`config.mk`:
```
export PLATFORM = asap7
export DESIGN_NAME = lns_delta_pipe
export DESIGN_NICKNAME = d
export VERILOG_FILES = /design/src/rtl/lns_delta_pipe.sv
export SDC_FILE = /design/constraint.sdc
export NUM_CORES = 1
export LEC_CHECK = 0
export BUFFER_PORTS_ARGS = -buffer_cell BUFx3_ASAP7_75t_R
export CAP_MARGIN = 20
export CORE_MARGIN = 1
export CORE_UTILIZATION = 56
export CORNER = BC
export CTS_BUF_LIST = BUFx4_ASAP7_75t_R
export CTS_CLUSTER_SIZE = 8
export DETAILED_ROUTE_END_ITERATION = 12
export GPL_TIMING_DRIVEN = 0
export PLACE_DENSITY = 0.8
export RECOVER_POWER = 100
export SLEW_MARGIN = 20
export SYNTH_ARGS = -nofsm -noshare
export SYNTH_HDL_FRONTEND = slang
export SYNTH_SLANG_ARGS = --single-unit
```
`constraint.sdc`:
```
# times in ps, capacitances in fF
create_clock -name clk -period 670 [get_ports clk]
set_clock_uncertainty 10 [all_clocks]
set_input_delay 33.5 -clock clk [delete_from_list [all_inputs] [get_ports clk]]
set_output_delay 33.5 -clock clk [all_outputs]
set_load 2 [all_outputs]
```
`src/rtl/lns_delta_pipe.sv`:
```
`timescale 1ns/1ps
// Three-stage LNS delta approximation (delta-plus / delta-minus) with a global
// stall, tag sideband and a saturating count of results forced to zero.
module lns_delta_pipe #(
    parameter int WBITS    = 16,
    parameter int FRACBITS = 8,
    parameter int TAGW     = 4
) (
    input  logic             clk,
    input  logic             rst_n,
    input  logic             in_valid,
    output logic             in_ready,
    input  logic [WBITS-1:0] in_diff,
    input  logic             in_sign,
    input  logic             in_interp,
    input  logic [TAGW-1:0]  in_tag,
    output logic             out_valid,
    input  logic             out_ready,
    output logic [WBITS-1:0] out_res,
    output logic [TAGW-1:0]  out_tag,
    output logic [15:0]      sat_count,
    input  logic             sat_clr
);
    localparam int STAGES = 3;
    localparam int KW     = WBITS - FRACBITS;

    localparam logic [WBITS-1:0] ONE         = WBITS'(1) << FRACBITS;
    localparam logic [WBITS-1:0] ONE_PT_FIVE = WBITS'(3) << (FRACBITS - 1);
    localparam logic [WBITS-1:0] MSB_MASK    = WBITS'(1) << (WBITS - 1);
    localparam logic [WBITS-1:0] MAX_POS     = ~MSB_MASK;

    typedef struct packed {
        logic [KW-1:0]       k;
        logic [FRACBITS-1:0] f;
        logic                sign;
        logic                interp;
        logic [TAGW-1:0]     tag;
    } s1_t;

    typedef struct packed {
        logic [WBITS-1:0] mag_res;
        logic             sat;
        logic             sign;
        logic [TAGW-1:0]  tag;
    } s2_t;

    logic [STAGES:1] vld_pipe;
    logic            en;
    logic            out_sat;

    s1_t s1_d, s1_q;
    s2_t s2_d, s2_q;

    logic [WBITS-1:0]   mag;
    logic [WBITS-1:0]   base;
    logic [2*WBITS-1:0] prod;
    logic [2*WBITS-1:0] corr;
    logic [WBITS-1:0]   res_d;

    assign out_valid = vld_pipe[STAGES];
    assign en        = out_ready | ~out_valid;
    assign in_ready  = en;

    // Stage 1: magnitude split into integer shift and interpolation fraction
    always_comb begin
        mag = in_diff;
        if (in_diff == MSB_MASK)
            mag = MAX_POS;
        else if (in_diff[WBITS-1])
            mag = -in_diff;
        s1_d.k      = mag[WBITS-1:FRACBITS];
        s1_d.f      = mag[FRACBITS-1:0];
        s1_d.sign   = in_sign;
        s1_d.interp = in_interp;
        s1_d.tag    = in_tag;
    end

    // Stage 2: shifted base, optional truncating linear correction
    always_comb begin
        s2_d.sat  = WBITS'(s1_q.k) > WBITS'(FRACBITS);
        base      = (s1_q.sign ? ONE : ONE_PT_FIVE) >> s1_q.k;
        if (s2_d.sat)
            base = '0;
        prod = {{WBITS{1'b0}}, base} * {{(2*WBITS-FRACBITS){1'b0}}, s1_q.f};
        corr = prod >> (FRACBITS + 1);
        s2_d.mag_res = s1_q.interp ? (base - corr[WBITS-1:0]) : base;
        s2_d.sign    = s1_q.sign;
        s2_d.tag     = s1_q.tag;
    end

    // Stage 3: delta-minus results carry the MSB flag unless they are zero
    assign res_d = (!s2_q.sign && s2_q.mag_res != '0) ? (s2_q.mag_res | MSB_MASK)
                                                      : s2_q.mag_res;

    always_ff @(posedge clk) begin
        if (en) begin
            s1_q <= s1_d;
            s2_q <= s2_d;
        end
    end

    always_ff @(posedge clk or negedge rst_n) begin
        if (!rst_n) begin
            vld_pipe  <= '0;
            out_res   <= '0;
            out_tag   <= '0;
            out_sat   <= 1'b0;
            sat_count <= '0;
        end else begin
            if (en) begin
                vld_pipe <= {vld_pipe[STAGES-1:1], in_valid};
                if (vld_pipe[STAGES-1]) begin
                    out_res <= res_d;
                    out_tag <= s2_q.tag;
                    out_sat <= s2_q.sat;
                end
            end
            if (sat_clr)
                sat_count <= '0;
            else if (out_valid && out_ready && out_sat && sat_count != 16'hFFFF)
                sat_count <= sat_count + 16'd1;
        end
    end
endmodule

```
# Word level (Yosys, flattened, before mapping)
# Index checks and enable logic that the tools add are counted.
word_totals:
  wordCells: 42
  reg_bits: 84
op_classes:
  n_mux: 7
  n_lt_le_gt_ge: 1
  add_sub_neg: 3
  bitwise: 3
  eq_ne: 2
  n_shift: 1
  multipliers: 1
  n_reduce_logical: 9
ops:
  columns: ["operator", "n"]
  rows:
  - ["16-bit two-way mux", 5]
  - ["16-bit by 8-bit multiplier with 24-bit output", 1]
  - ["16-bit by 1-bit adder with 16-bit output, second input constant", 1]
  - ["16-bit equality test, second input constant", 1]
  - ["16-bit inequality test, second input constant", 1]
  - ["16-bit negator", 1]
  - ["16-bit nonzero test", 1]
  - ["9-bit by 8-bit right shift with 16-bit output", 1]
  - ["16-bit by 15-bit subtractor with 16-bit output", 1]
  - ["15-bit two-way mux", 1]
  - ["8-bit by 4-bit greater-than comparator with 1-bit output, second input constant", 1]
  - ["8-bit two-way mux", 1]
  - ["1-bit logical AND", 4]
  - ["1-bit NOT", 2]
  - ["2-bit AND reduction", 1]
  - ["2-bit nonzero test", 1]
  - ["2-bit OR reduction", 1]
  - ["1-bit zero test", 1]
  - ["1-bit bitwise OR", 1]

# Longest topological paths before layout
# Gate-level depths: netlist (run 1).
logic_depth:
  ltp_word: 6
  ltp_mapped: 31
  mapped_depth_nobuf: 30

# Worst setup path after synthesis (run 1)
# No wires, ideal clock.
synth_path:
  path_type: "register -> register"
  start: "reg s1_q[17] in the netlist's numbering"
  end: "reg s2_q[13] in the netlist's numbering"
  setup_time_ps: 9.0
  setup_slack_ps: -56.7
  t_arrival_ps: 707.8
  stages_incl_launch_ff: 31
  synth_period_minus_slack_ps: 726.7
  cell_sequence: "DFFHQNx1 AND5x2 BUFx3 AND2x2 NAND2x1 NOR2x1 XNOR2x2 OR3x1 OA211x2 OR3x1 INVx1 NOR2x1 FAx1 INVx1 FAx1 XNOR2x2 AND3x1 AND3x1 AND4x1 OA21x2 NOR2x1 XNOR2x2 NAND2x1 FAx1 FAx1 OA21x2 OA21x2 OR3x1 OA211x2 OA211x2 OR3x1"
synth_via:
  elab_chain_len: 5
  elab_cells_between_ends: 6
synth_rtl:
  columns: ["element", "line", "text"]
  rows:
  - ["start, declared", "51", "s1_t s1_d, s1_q;"]
  - ["start signal, assigned", "97", "s1_q <= s1_d;"]
  - ["8-bit by 4-bit greater-than comparator with 1-bit output / 9-bit by 8-bit right shift with 16-bit output (equally long branches)", "80, 81", null]
  - ["16-bit two-way mux *", "82", "if (s2_d.sat)"]
  - ["16-bit by 8-bit multiplier with 24-bit output", "84", "prod = {{WBITS{1'b0}}, base} * {{(2*WBITS-FRACBITS){1'b0}}, s1_q.f};"]
  - ["16-bit by 15-bit subtractor with 16-bit output", "86", "s2_d.mag_res = s1_q.interp ? (base - corr[WBITS-1:0]) : base;"]
  - ["16-bit two-way mux *", "86", null]
  - ["end signal, assigned", "98", "s2_q <= s2_d;"]
  - ["end, declared", "52", "s2_t s2_d, s2_q;"]
# Mark *: on every way between the ends. The rest lies on a longest branch, timed or not.
# A chain may end at the register's enable or synchronous reset.

# Worst setup path in the final report (run 1)
layout_path:
  start: "reg s1_q[19] in the netlist's numbering"
  end: "reg s2_q[12] in the netlist's numbering"
# Same word-level chain as after synthesis.

==> results of run 1 <==
==> per-layer routing <==
layer / up-vias / track usage / share of wire
M2: 3783 / 0.218 / 0.34
M1: 2678 / - / -
M7: - / 0 / 0
M4: 47 / 0.0263 / 0.093
M3: 399 / 0.231 / 0.55
M6: 0 / 0 / 0
M5: 0 / 0.0193 / 0.019
==> worst min-delay path, cell delays in order <==
cell and delay [ps]:
BUFx3 11, NOR2x1 10, OR2x2 17, AOI21x1 7
==> placed cells by master, fill, tap and decap left out, types with 13 or more instances in the layout <==
master        n
BUFx2        93
INVx1        92
BUFx3        66
XNOR2x2      53
NAND2x1      51
AND2x2       48
OA21x2       46
DFFHQNx1     36
OR2x2        35
NOR2x1       34
DFFASRHQNx1  34
TIEHIx1      34
AND3x1       33
OR3x1        32
FAx1         29
AO21x1       21
XOR2x2       17
OA211x2      15
MAJx2        14
AOI22x1      13
==> sequential cells by signal (all words and copies together), names as in the netlist <==
| signal | count |
|---|---|
| vld_pipe | 3 |
| out_res | 10 |
| sat_count | 16 |
| out_tag | 4 |
| s1_q | 22 |
| s2_q | 15 |
| out_sat | 1 |
==> kinds of logic (layout without fill, tap and decap cells) <==
group           Yosys count  count (layout)  share of synthesized area
compound gates          135             135                      0.170
xor+xnor                 74              74                      0.129
fa+ha+maj                43              43                     0.0841
buf+inv                 134             280                     0.0772
flops                    71              71                      0.257
other cells               2              40                   0.000949
simple gates            280             280                      0.282
==> where the power goes <==
group          internal [mW]  switching [mW]  total, mW
clock network         0.0399          0.0664      0.106
registers              0.205          0.0272      0.232
logic                  0.127           0.145      0.272
total                  0.372           0.238      0.610
==> final cells by class <==
cell class	count	area (µm²)	share of cell area
Sequential cell	71	23.7	0.216
Timing Repair Buffer	131	10.6	0.0964
Multi-Input combinational cell	532	62.0	0.565
Inverter	100	4.55	0.0414
Tap cell	94	2.74	0.0250
Clock buffer	9	0.919	0.00837
Tie cell	40	1.75	0.0159
Buffer	33	2.67	0.0243
Clock inverter	7	0.875	0.00797
==> metrics by stage <==
stage	cell area [µm²]	setup slack [ps]	setup TNS [ps]
2_1_floorplan	94.3	-29.2	-69.5
3_3_place_gp	102	-71.8	-323
3_5_place_dp	102	-81.6	-396
4_1_cts	109	-39.4	-115
5_1_grt	110	-49.1	-237
6_report	110	-33.2	-148
==> how the worst max path moves through the flow <==
stage,start,endpoint
after floorplan,s1_q[17],s2_q[13]
after global placement,s1_q[17],s2_q[13]
after detailed placement,s1_q[17],s2_q[13]
after CTS,s1_q[20],s2_q[13]
after global routing,s1_q[14],s2_q[12]
final,s1_q[19],s2_q[12]
==> timing repair <==
item / in CTS / in global routing
hold endpoints to repair: 60 / 0
endpoints found under the setup margin: 8 / 7
pin swaps: 32 / 29
setup buffers: 29 / 12
hold buffers: 32 / 0
gates resized for setup: 8 / 9
==> flow_summary.toml, run 1 <==
[timing]
final.setup.worst_slack_ps = -33.2
finalSetupViolations = 6
fmax_mhz = 1420
period_share = 1.05
slew_violations = 0
worst_slew_pin_slew_ps = 120
whs_ps = 5.17
rsz0062_at_grt = "true"
hold_viol_final = 0
max_slew_margin = 0.626
fin_crit_ps = 703

[detailed_routing]
wl_um = 1840
wl_m3_um = 1010
dr.pass1.iters = 4
dr_total_vias = 6907
drtIter0Drc = 160
drc = 0
dr_wl_m4_um = 172
wire_per_inst_um = 1.81
drtAntennaViolNets = 0
drt-m2-wl_um = 626
viasPerCell = 6.79

[synthesis]
ys_warn_count = 1
synth_largest_area_cell = "DFFASRHQNx1"
synth_seq_cells = 71
synth_top_area_frac = 0.140
synthFlopType = "DFFHQNx1"
synth_commonest_cells = "97 x INVx1, 55 x NAND2x1, 53 x XNOR2x2"
synthTopCellsByArea = "DFFASRHQNx1 14%, DFFHQNx1 12%, XNOR2x2 9.2%"
async_reset_ff_frac = 0.479
syn_area_um2 = 92.2
synthCells = 739
synth-seq-area-share = 0.257
synth.distinct_cells = 45
avgSynthCellArea_um2 = 0.125
synth.most_common_cell = "INVx1"

[setup_path]
worstReg2RegStart = "s1_q[19]"
critical_path_class = "reg -> reg"
crit_arrival_ps = 731
path_buf_inv = 7
critPathMaxStageDelay_ps = 49
rrSetupSlack_ps = -33
ff2ff_path_depth = 29
startpoint_type = "flop"
cp_top_family = "adder cells"
rr_endpoint = "s2_q[12]"
endpoint_kind = "flop"
cpMostUsedCell = "FAx1"
critPathMaxFanout = 5
critical_path_depth = 29
cp_slowest_cell = "FAx1"
worst_ep_required_time_ps = 698

[clock_tree]
clock_path_buffers = 2
cts_root_buffer = "BUFx4"
cts_buffers = 9
cts_tree = "done"
clock_sinks = 71
cts_max_level = 3
insertion_delay_ps = 49
clkTransAtPathRegs_ps = 20

[grt]
grtUsageTotal = 0.103
grt_max_degree = 35
overflow = 0
grt_pass1_vias = 6470
grt_pass1_wl_um = 3030

[min_path]
hold_start = "out_ready"
hold_path_end = "out_sat"
hold_path_class = "in -> reg"
whs_path_depth = 4

[flow_run]
maxCapViolCount = 0

[finish]
post-route-util = 0.676
synthToLayoutAreaGrowth_pct = 19.1
instances_no_fill = 1017
fillers = 836
n_antenna_cell = 0
finalNetCount = 974
final_layout_size_suffix_gt1_frac = 0.476

[power]
max-vdd-ir-drop_mv = 1.90
p_leak_nw = 75.2
power.total_mw = 0.610
power_per_cell_area_mw_per_mm2 = 5560

[status]
violations = "negative setup slack"
run_status = "finished with violations"

[floorplan]
initial_core_util = 0.568
ios = 65
core-area_um2 = 162
chipWidth_um = 14.8
die_h_um = 14.8
dieArea_um2 = 220
rows = 47

[place]
hpwl_um = 1440
dp.cells = 929
gp_congestion = 0.580
port_buffers = 58
No activity file was read; power rests on OpenSTA's default activity.
==> inputs of run 2 (changes only) <==
--- a/config.mk
+++ b/config.mk
@@ -13,7 +13,6 @@
 export CTS_BUF_LIST = BUFx4_ASAP7_75t_R
 export CTS_CLUSTER_SIZE = 8
 export DETAILED_ROUTE_END_ITERATION = 12
-export GPL_TIMING_DRIVEN = 0
 export PLACE_DENSITY = 0.8
 export RECOVER_POWER = 100
 export SLEW_MARGIN = 20
==> flow_summary.toml, run 2 (same netlist as run 1, synthesis figures left out) <==
[status]
run_status = "finished with violations"
violations = "negative setup slack"

[finish]
final_layout_size_suffix_gt1_frac = 0.456
top_register = "s1_q"
reg.largest.list = "s1_q x22, sat_count x16, s2_q x15"
post-route-util = 0.665
synthToLayoutAreaGrowth_pct = 17.2
final_cell_mix = "96 x INVx1, 73 x BUFx3, 65 x BUFx2"
largest_reg_flops = 22
final_common_cell = "INVx1"
n_antenna_cell = 0
finalNetCount = 954
design_area_um2 = 108

[detailed_routing]
dr_total_vias = 6829
wl_um = 1790
drtIter0Drc = 185
drtAntennaViolNets = 0
wire_per_inst_um = 1.80
dr.pass1.iters = 4
viasPerCell = 6.85
drc = 0

[floorplan]
initial_core_util = 0.568
core-area_um2 = 162
ios = 65
die_h_um = 14.8
chipWidth_um = 14.8
rows = 47
dieArea_um2 = 220

[grt]
grt_pass1_vias = 6539
grt_pass1_wl_um = 3000
grt_max_degree = 35
overflow = 0
grtUsageTotal = 0.101

[timing]
slew_violations = 0
fmax_mhz = 1490
final.setup.worst_slack_ps = -1.63
fin_setup_tns_ps = -2.17
whs_ps = 7.17
finalSetupViolations = 2
worst_slew_pin_slew_ps = 214
period_share = 1.00
max_slew_margin = 0.332
rsz0062_at_grt = "true"
fin_crit_ps = 672
hold_viol_final = 0

[clock_tree]
cts_buffers = 9
clkTransAtPathRegs_ps = 19
clock_sinks = 71
cts_tree = "done"
clock_path_buffers = 2
cts_max_level = 3
insertion_delay_ps = 48
cts_root_buffer = "BUFx4"

[setup_path]
critical_path_class = "reg -> reg"
worst_ep_required_time_ps = 708
crit_arrival_ps = 710
endpoint_kind = "flop"
critPathMaxFanout = 5
startpoint_type = "flop"

[power]
p_leak_nw = 73.8
max-vdd-ir-drop_mv = 2.00
clkPwrFrac = 0.172
p_int_mw = 0.374
swShare = 0.382
pwr-share-comb = 0.435
switchingPower_mw = 0.231
power_per_cell_area_mw_per_mm2 = 5600
power_frac_seq = 0.393

[place]
hpwl_um = 1460
dpl_cell_area_um2 = 104
gp_congestion = 0.594
port_buffers = 58

[min_path]
hold_path_class = "in -> reg"

[flow_run]
maxCapViolCount = 0
[run 2: worst paths after layout]
check | startpoint | to | slack, ps | depth (start not counted)
hold reg to reg | s2_q[5] | s2_q[5] | 27 | 1
hold / removal | in_diff[2] | s1_q[8] | 7 | 4
min in group asynchronous | rst_n | sat_count[9] | 9 | 3
setup reg to reg | s1_q[20] | s2_q[13] | -2 | 26
setup / recovery | s1_q[20] | s2_q[13] | -2 | 26
max in group asynchronous | rst_n | out_sat | 605 | 3
[run 2: layout make-up]
cell class	instances	area, µm²
multi-input cells	532	61.9
fillers	870	54.4
flip-flops and latches	71	23.7
repair buffers	144	12.0
inverters	100	4.48
well taps	94	2.74
tie cells	40	1.75
clock buffers	10	1.02
clock inverters	6	0.481
[run 2: power groups by stage]
stage | clock, mW | combinational, mW | sequential (mW)
finish | 0.104 | 0.263 | 0.238
global route | 0.110 | 0.275 | 0.240
CTS | 0.105 | 0.267 | 0.238
detailed placement | 0 | 0.263 | 0.243
global placement | 0 | 0.259 | 0.242
floorplan | 0 | 0.203 | 0.234
[run 2: per-layer routing]
layer / GRT usage / vias up / wire length (µm)
M6: 0 / 0 / 0
M5: 0.0154 / 0 / 28
M1: - / 2638 / -
M7: 0 / - / 0
M3: 0.226 / 381 / 975
M2: 0.210 / 3767 / 612
M4: 0.0323 / 43 / 176
[run 2: worst max-delay path, cell delays in order, from the launching register on]
cell and delay (ps):
DFFHQNx1 49, AND5x2 41, NAND2x1 11, OR4x1 27
OR2x2 21, FAx1 46, FAx1 39, INVx1 16
FAx1 31, INVx1 14, FAx1 46, XNOR2x2 28
AND3x4 21, AND3x1 17, AND4x1 22, OA21x2 18
NOR2x1 8, XNOR2x2 22, NAND2x1 9, FAx1 26
FAx1 25, OA21x2 19, OA21x2 12, OR3x1 21
OA211x2 28, OA211x2 22, OR3x1 19
[run 2: what timing repair did]
action / 4_1_cts / 5_1_grt
pin swaps: 2 / 26
setup endpoints to repair: 3 / 5
gates resized for setup: 0 / 11
hold buffers: 31 / 1
hold endpoints to repair: 55 / 1
setup buffers: 3 / 4
[run 2: stage by stage]
step,setup slack (ps),power [mW],std cells
6_report,-1.63,0.605,997
5_1_grt,-20.3,0.625,997
4_1_cts,1.47,0.610,993
3_5_place_dp,-12.2,0.505,943
3_3_place_gp,1.63,0.501,943
2_1_floorplan,-29.2,0.438,777
==> inputs of run 3 (changes only) <==
--- a/config.mk
+++ b/config.mk
@@ -15,6 +15,7 @@
 export DETAILED_ROUTE_END_ITERATION = 12
 export PLACE_DENSITY = 0.8
 export RECOVER_POWER = 100
+export SETUP_SLACK_MARGIN = 15.0
 export SLEW_MARGIN = 20
 export SYNTH_ARGS = -nofsm -noshare
 export SYNTH_HDL_FRONTEND = slang
==> flow_summary.toml, run 3 (same netlist as run 1, synthesis figures left out) <==
[finish]
largest_reg_flops = 22
fillers = 801
final_common_cell = "INVx1"
post-route-util = 0.669
final_cell_mix = "95 x INVx1, 79 x BUFx3, 64 x BUFx2"
final_layout_size_suffix_gt1_frac = 0.459
n_antenna_cell = 0
reg.largest.list = "s1_q x22, sat_count x16, s2_q x15"
finalNetCount = 959
top_register = "s1_q"
synthToLayoutAreaGrowth_pct = 17.8
design_area_um2 = 109

[floorplan]
chipWidth_um = 14.8
die_h_um = 14.8
ios = 65
rows = 47
dieArea_um2 = 220
initial_core_util = 0.568
core-area_um2 = 162

[setup_path]
critPathMaxFanout = 3
worst_ep_required_time_ps = 706
startpoint_type = "flop"
worstReg2RegStart = "s1_q[21]"
crit_arrival_ps = 709
ff2ff_path_depth = 30
critical_path_depth = 30
cp_top_family = "simple AND/OR/NAND/NOR gates"
path_buf_inv = 3
critical_path_class = "reg -> reg"
cp_slowest_cell = "FAx1"
startpoint = "s1_q[21]"
endpoint_kind = "flop"
critPathMaxStageDelay_ps = 50

[detailed_routing]
wire_per_inst_um = 1.76
drtIter0Drc = 179
drc = 0
wl_m3_um = 962
drtAntennaViolNets = 0
dr_total_vias = 6770
drt-m2-wl_um = 599
wl_um = 1760
viasPerCell = 6.76
dr.max_layer_used = "M5"
dr.pass1.iters = 4
dr_wl_m4_um = 153

[grt]
grtUsageTotal = 0.0992
overflow = 0
grt_pass1_wl_um = 2970
grt_pass1_vias = 6533
grt_max_degree = 41

[timing]
slew_violations = 0
fmax_mhz = 1490
final.setup.worst_slack_ps = -2.94
hold_viol_final = 0
period_share = 1.00
worst_slew_pin_slew_ps = 205
max_slew_margin = 0.358
finalSetupViolations = 2
rsz0062_at_grt = "true"
fin_crit_ps = 673

[status]
violations = "negative setup slack"
run_status = "finished with violations"

[flow_run]
maxCapViolCount = 0

[place]
port_buffers = 58
dpl_cell_area_um2 = 104
hpwl_um = 1430
gp_congestion = 0.579

[clock_tree]
insertion_delay_ps = 49
cts_root_buffer = "BUFx4"
clock_sinks = 71
cts_tree = "done"
clkTransAtPathRegs_ps = 19
clock_path_buffers = 2
cts_max_level = 3
cts_buffers = 9

[min_path]
hold_start = "sat_clr"
whs_path_depth = 4
hold_path_class = "in -> reg"

[power]
max-vdd-ir-drop_mv = 2.06
power_per_cell_area_mw_per_mm2 = 5630
p_leak_nw = 74.3
[run 3: changes by cell type in the layout (fill, tap and decap cells not counted)]
| cell | previous run | this run |
|---|---|---|
| INVx1 | 96 | 95 |
| AND2x4 | 5 | 4 |
| AND3x4 | 3 | 2 |
| BUFx4 | 10 | 9 |
| BUFx2 | 65 | 64 |
| INVx5 | 2 | 1 |
| AND3x2 | 0 | 1 |
| BUFx3 | 73 | 79 |
| AO21x2 | 1 | 0 |
| AND2x2 | 48 | 49 |
| AO21x1 | 21 | 22 |
| CKINVDCx6p67 | 0 | 1 |
| INVx6 | 0 | 2 |
[run 3: metrics by stage]
stage | hold WS, ps | std cells | setup TNS [ps] | total power [mW] | setup slack, ps
3_3_place_gp | 25.9 | 947 | 0 | 0.504 | 4.24
4_1_cts | 0.786 | 1000 | 0 | 0.620 | 1.35
2_1_floorplan | 6.60 | 777 | -69.5 | 0.438 | -29.2
5_1_grt | 1.24 | 1002 | -94.0 | 0.631 | -22.5
3_5_place_dp | 27.1 | 947 | -7.81 | 0.508 | -7.81
6_report | 1.79 | 1002 | -3.47 | 0.611 | -2.94
[run 3: per-layer routing]
layer / track usage / vias up
M1: - / 2647
M2: 0.203 / 3722
M3: 0.227 / 346
M4: 0.0259 / 55
M5: 0.0196 / 0
M6: 0 / 0
M7: 0 / -
[run 3: final cells by class]
class	count	area (µm²)	share of cell area
multi-input combinational	532	61.7	0.568
tie	40	1.75	0.0161
inverter	100	4.49	0.0413
timing repair buffer	149	12.4	0.114
clock inverter	7	0.904	0.00832
clock buffer	9	0.919	0.00846
sequential	71	23.7	0.218
tap	94	2.74	0.0252
[run 3: power by group]
group	internal (mW)	switching [mW]	total (mW)
logic	0.130	0.137	0.267
registers	0.205	0.0317	0.237
clock network	0.0403	0.0676	0.108
total	0.375	0.236	0.611
[run 3: worst register-to-register path, delay by kind of cell, from the launching register on]
| kind | cells | stage delay [ps] |
|---|---|---|
| AO/OA/AOI/OAI | 7 | 153 |
| XOR/XNOR | 3 | 77 |
| adder cells (fa/ha/maj) | 4 | 129 |
| buffers and inverters | 3 | 38 |
| flip-flops | 1 | 46 |
| AND/OR/NAND/NOR | 13 | 218 |
[run 3: path summary, 6_finish.rpt]
kind                                       to  slack (ps)
worst max-delay path                 s2_q[13]          -3
worst min-delay path            sat_count[14]           2
worst max register to register       s2_q[13]          -3
worst min register to register        s2_q[5]          27
max in group asynchronous             out_sat         610
min in group asynchronous        sat_count[9]          13
[run 3: what timing repair did]
action | CTS | global route
setup buffers | 6 | 2
hold endpoints to repair | 55 | 0
endpoints found under the setup margin | 4 | 6
pin swaps | 21 | 7
resized for setup | 4 | 2
hold buffers | 31 | 0
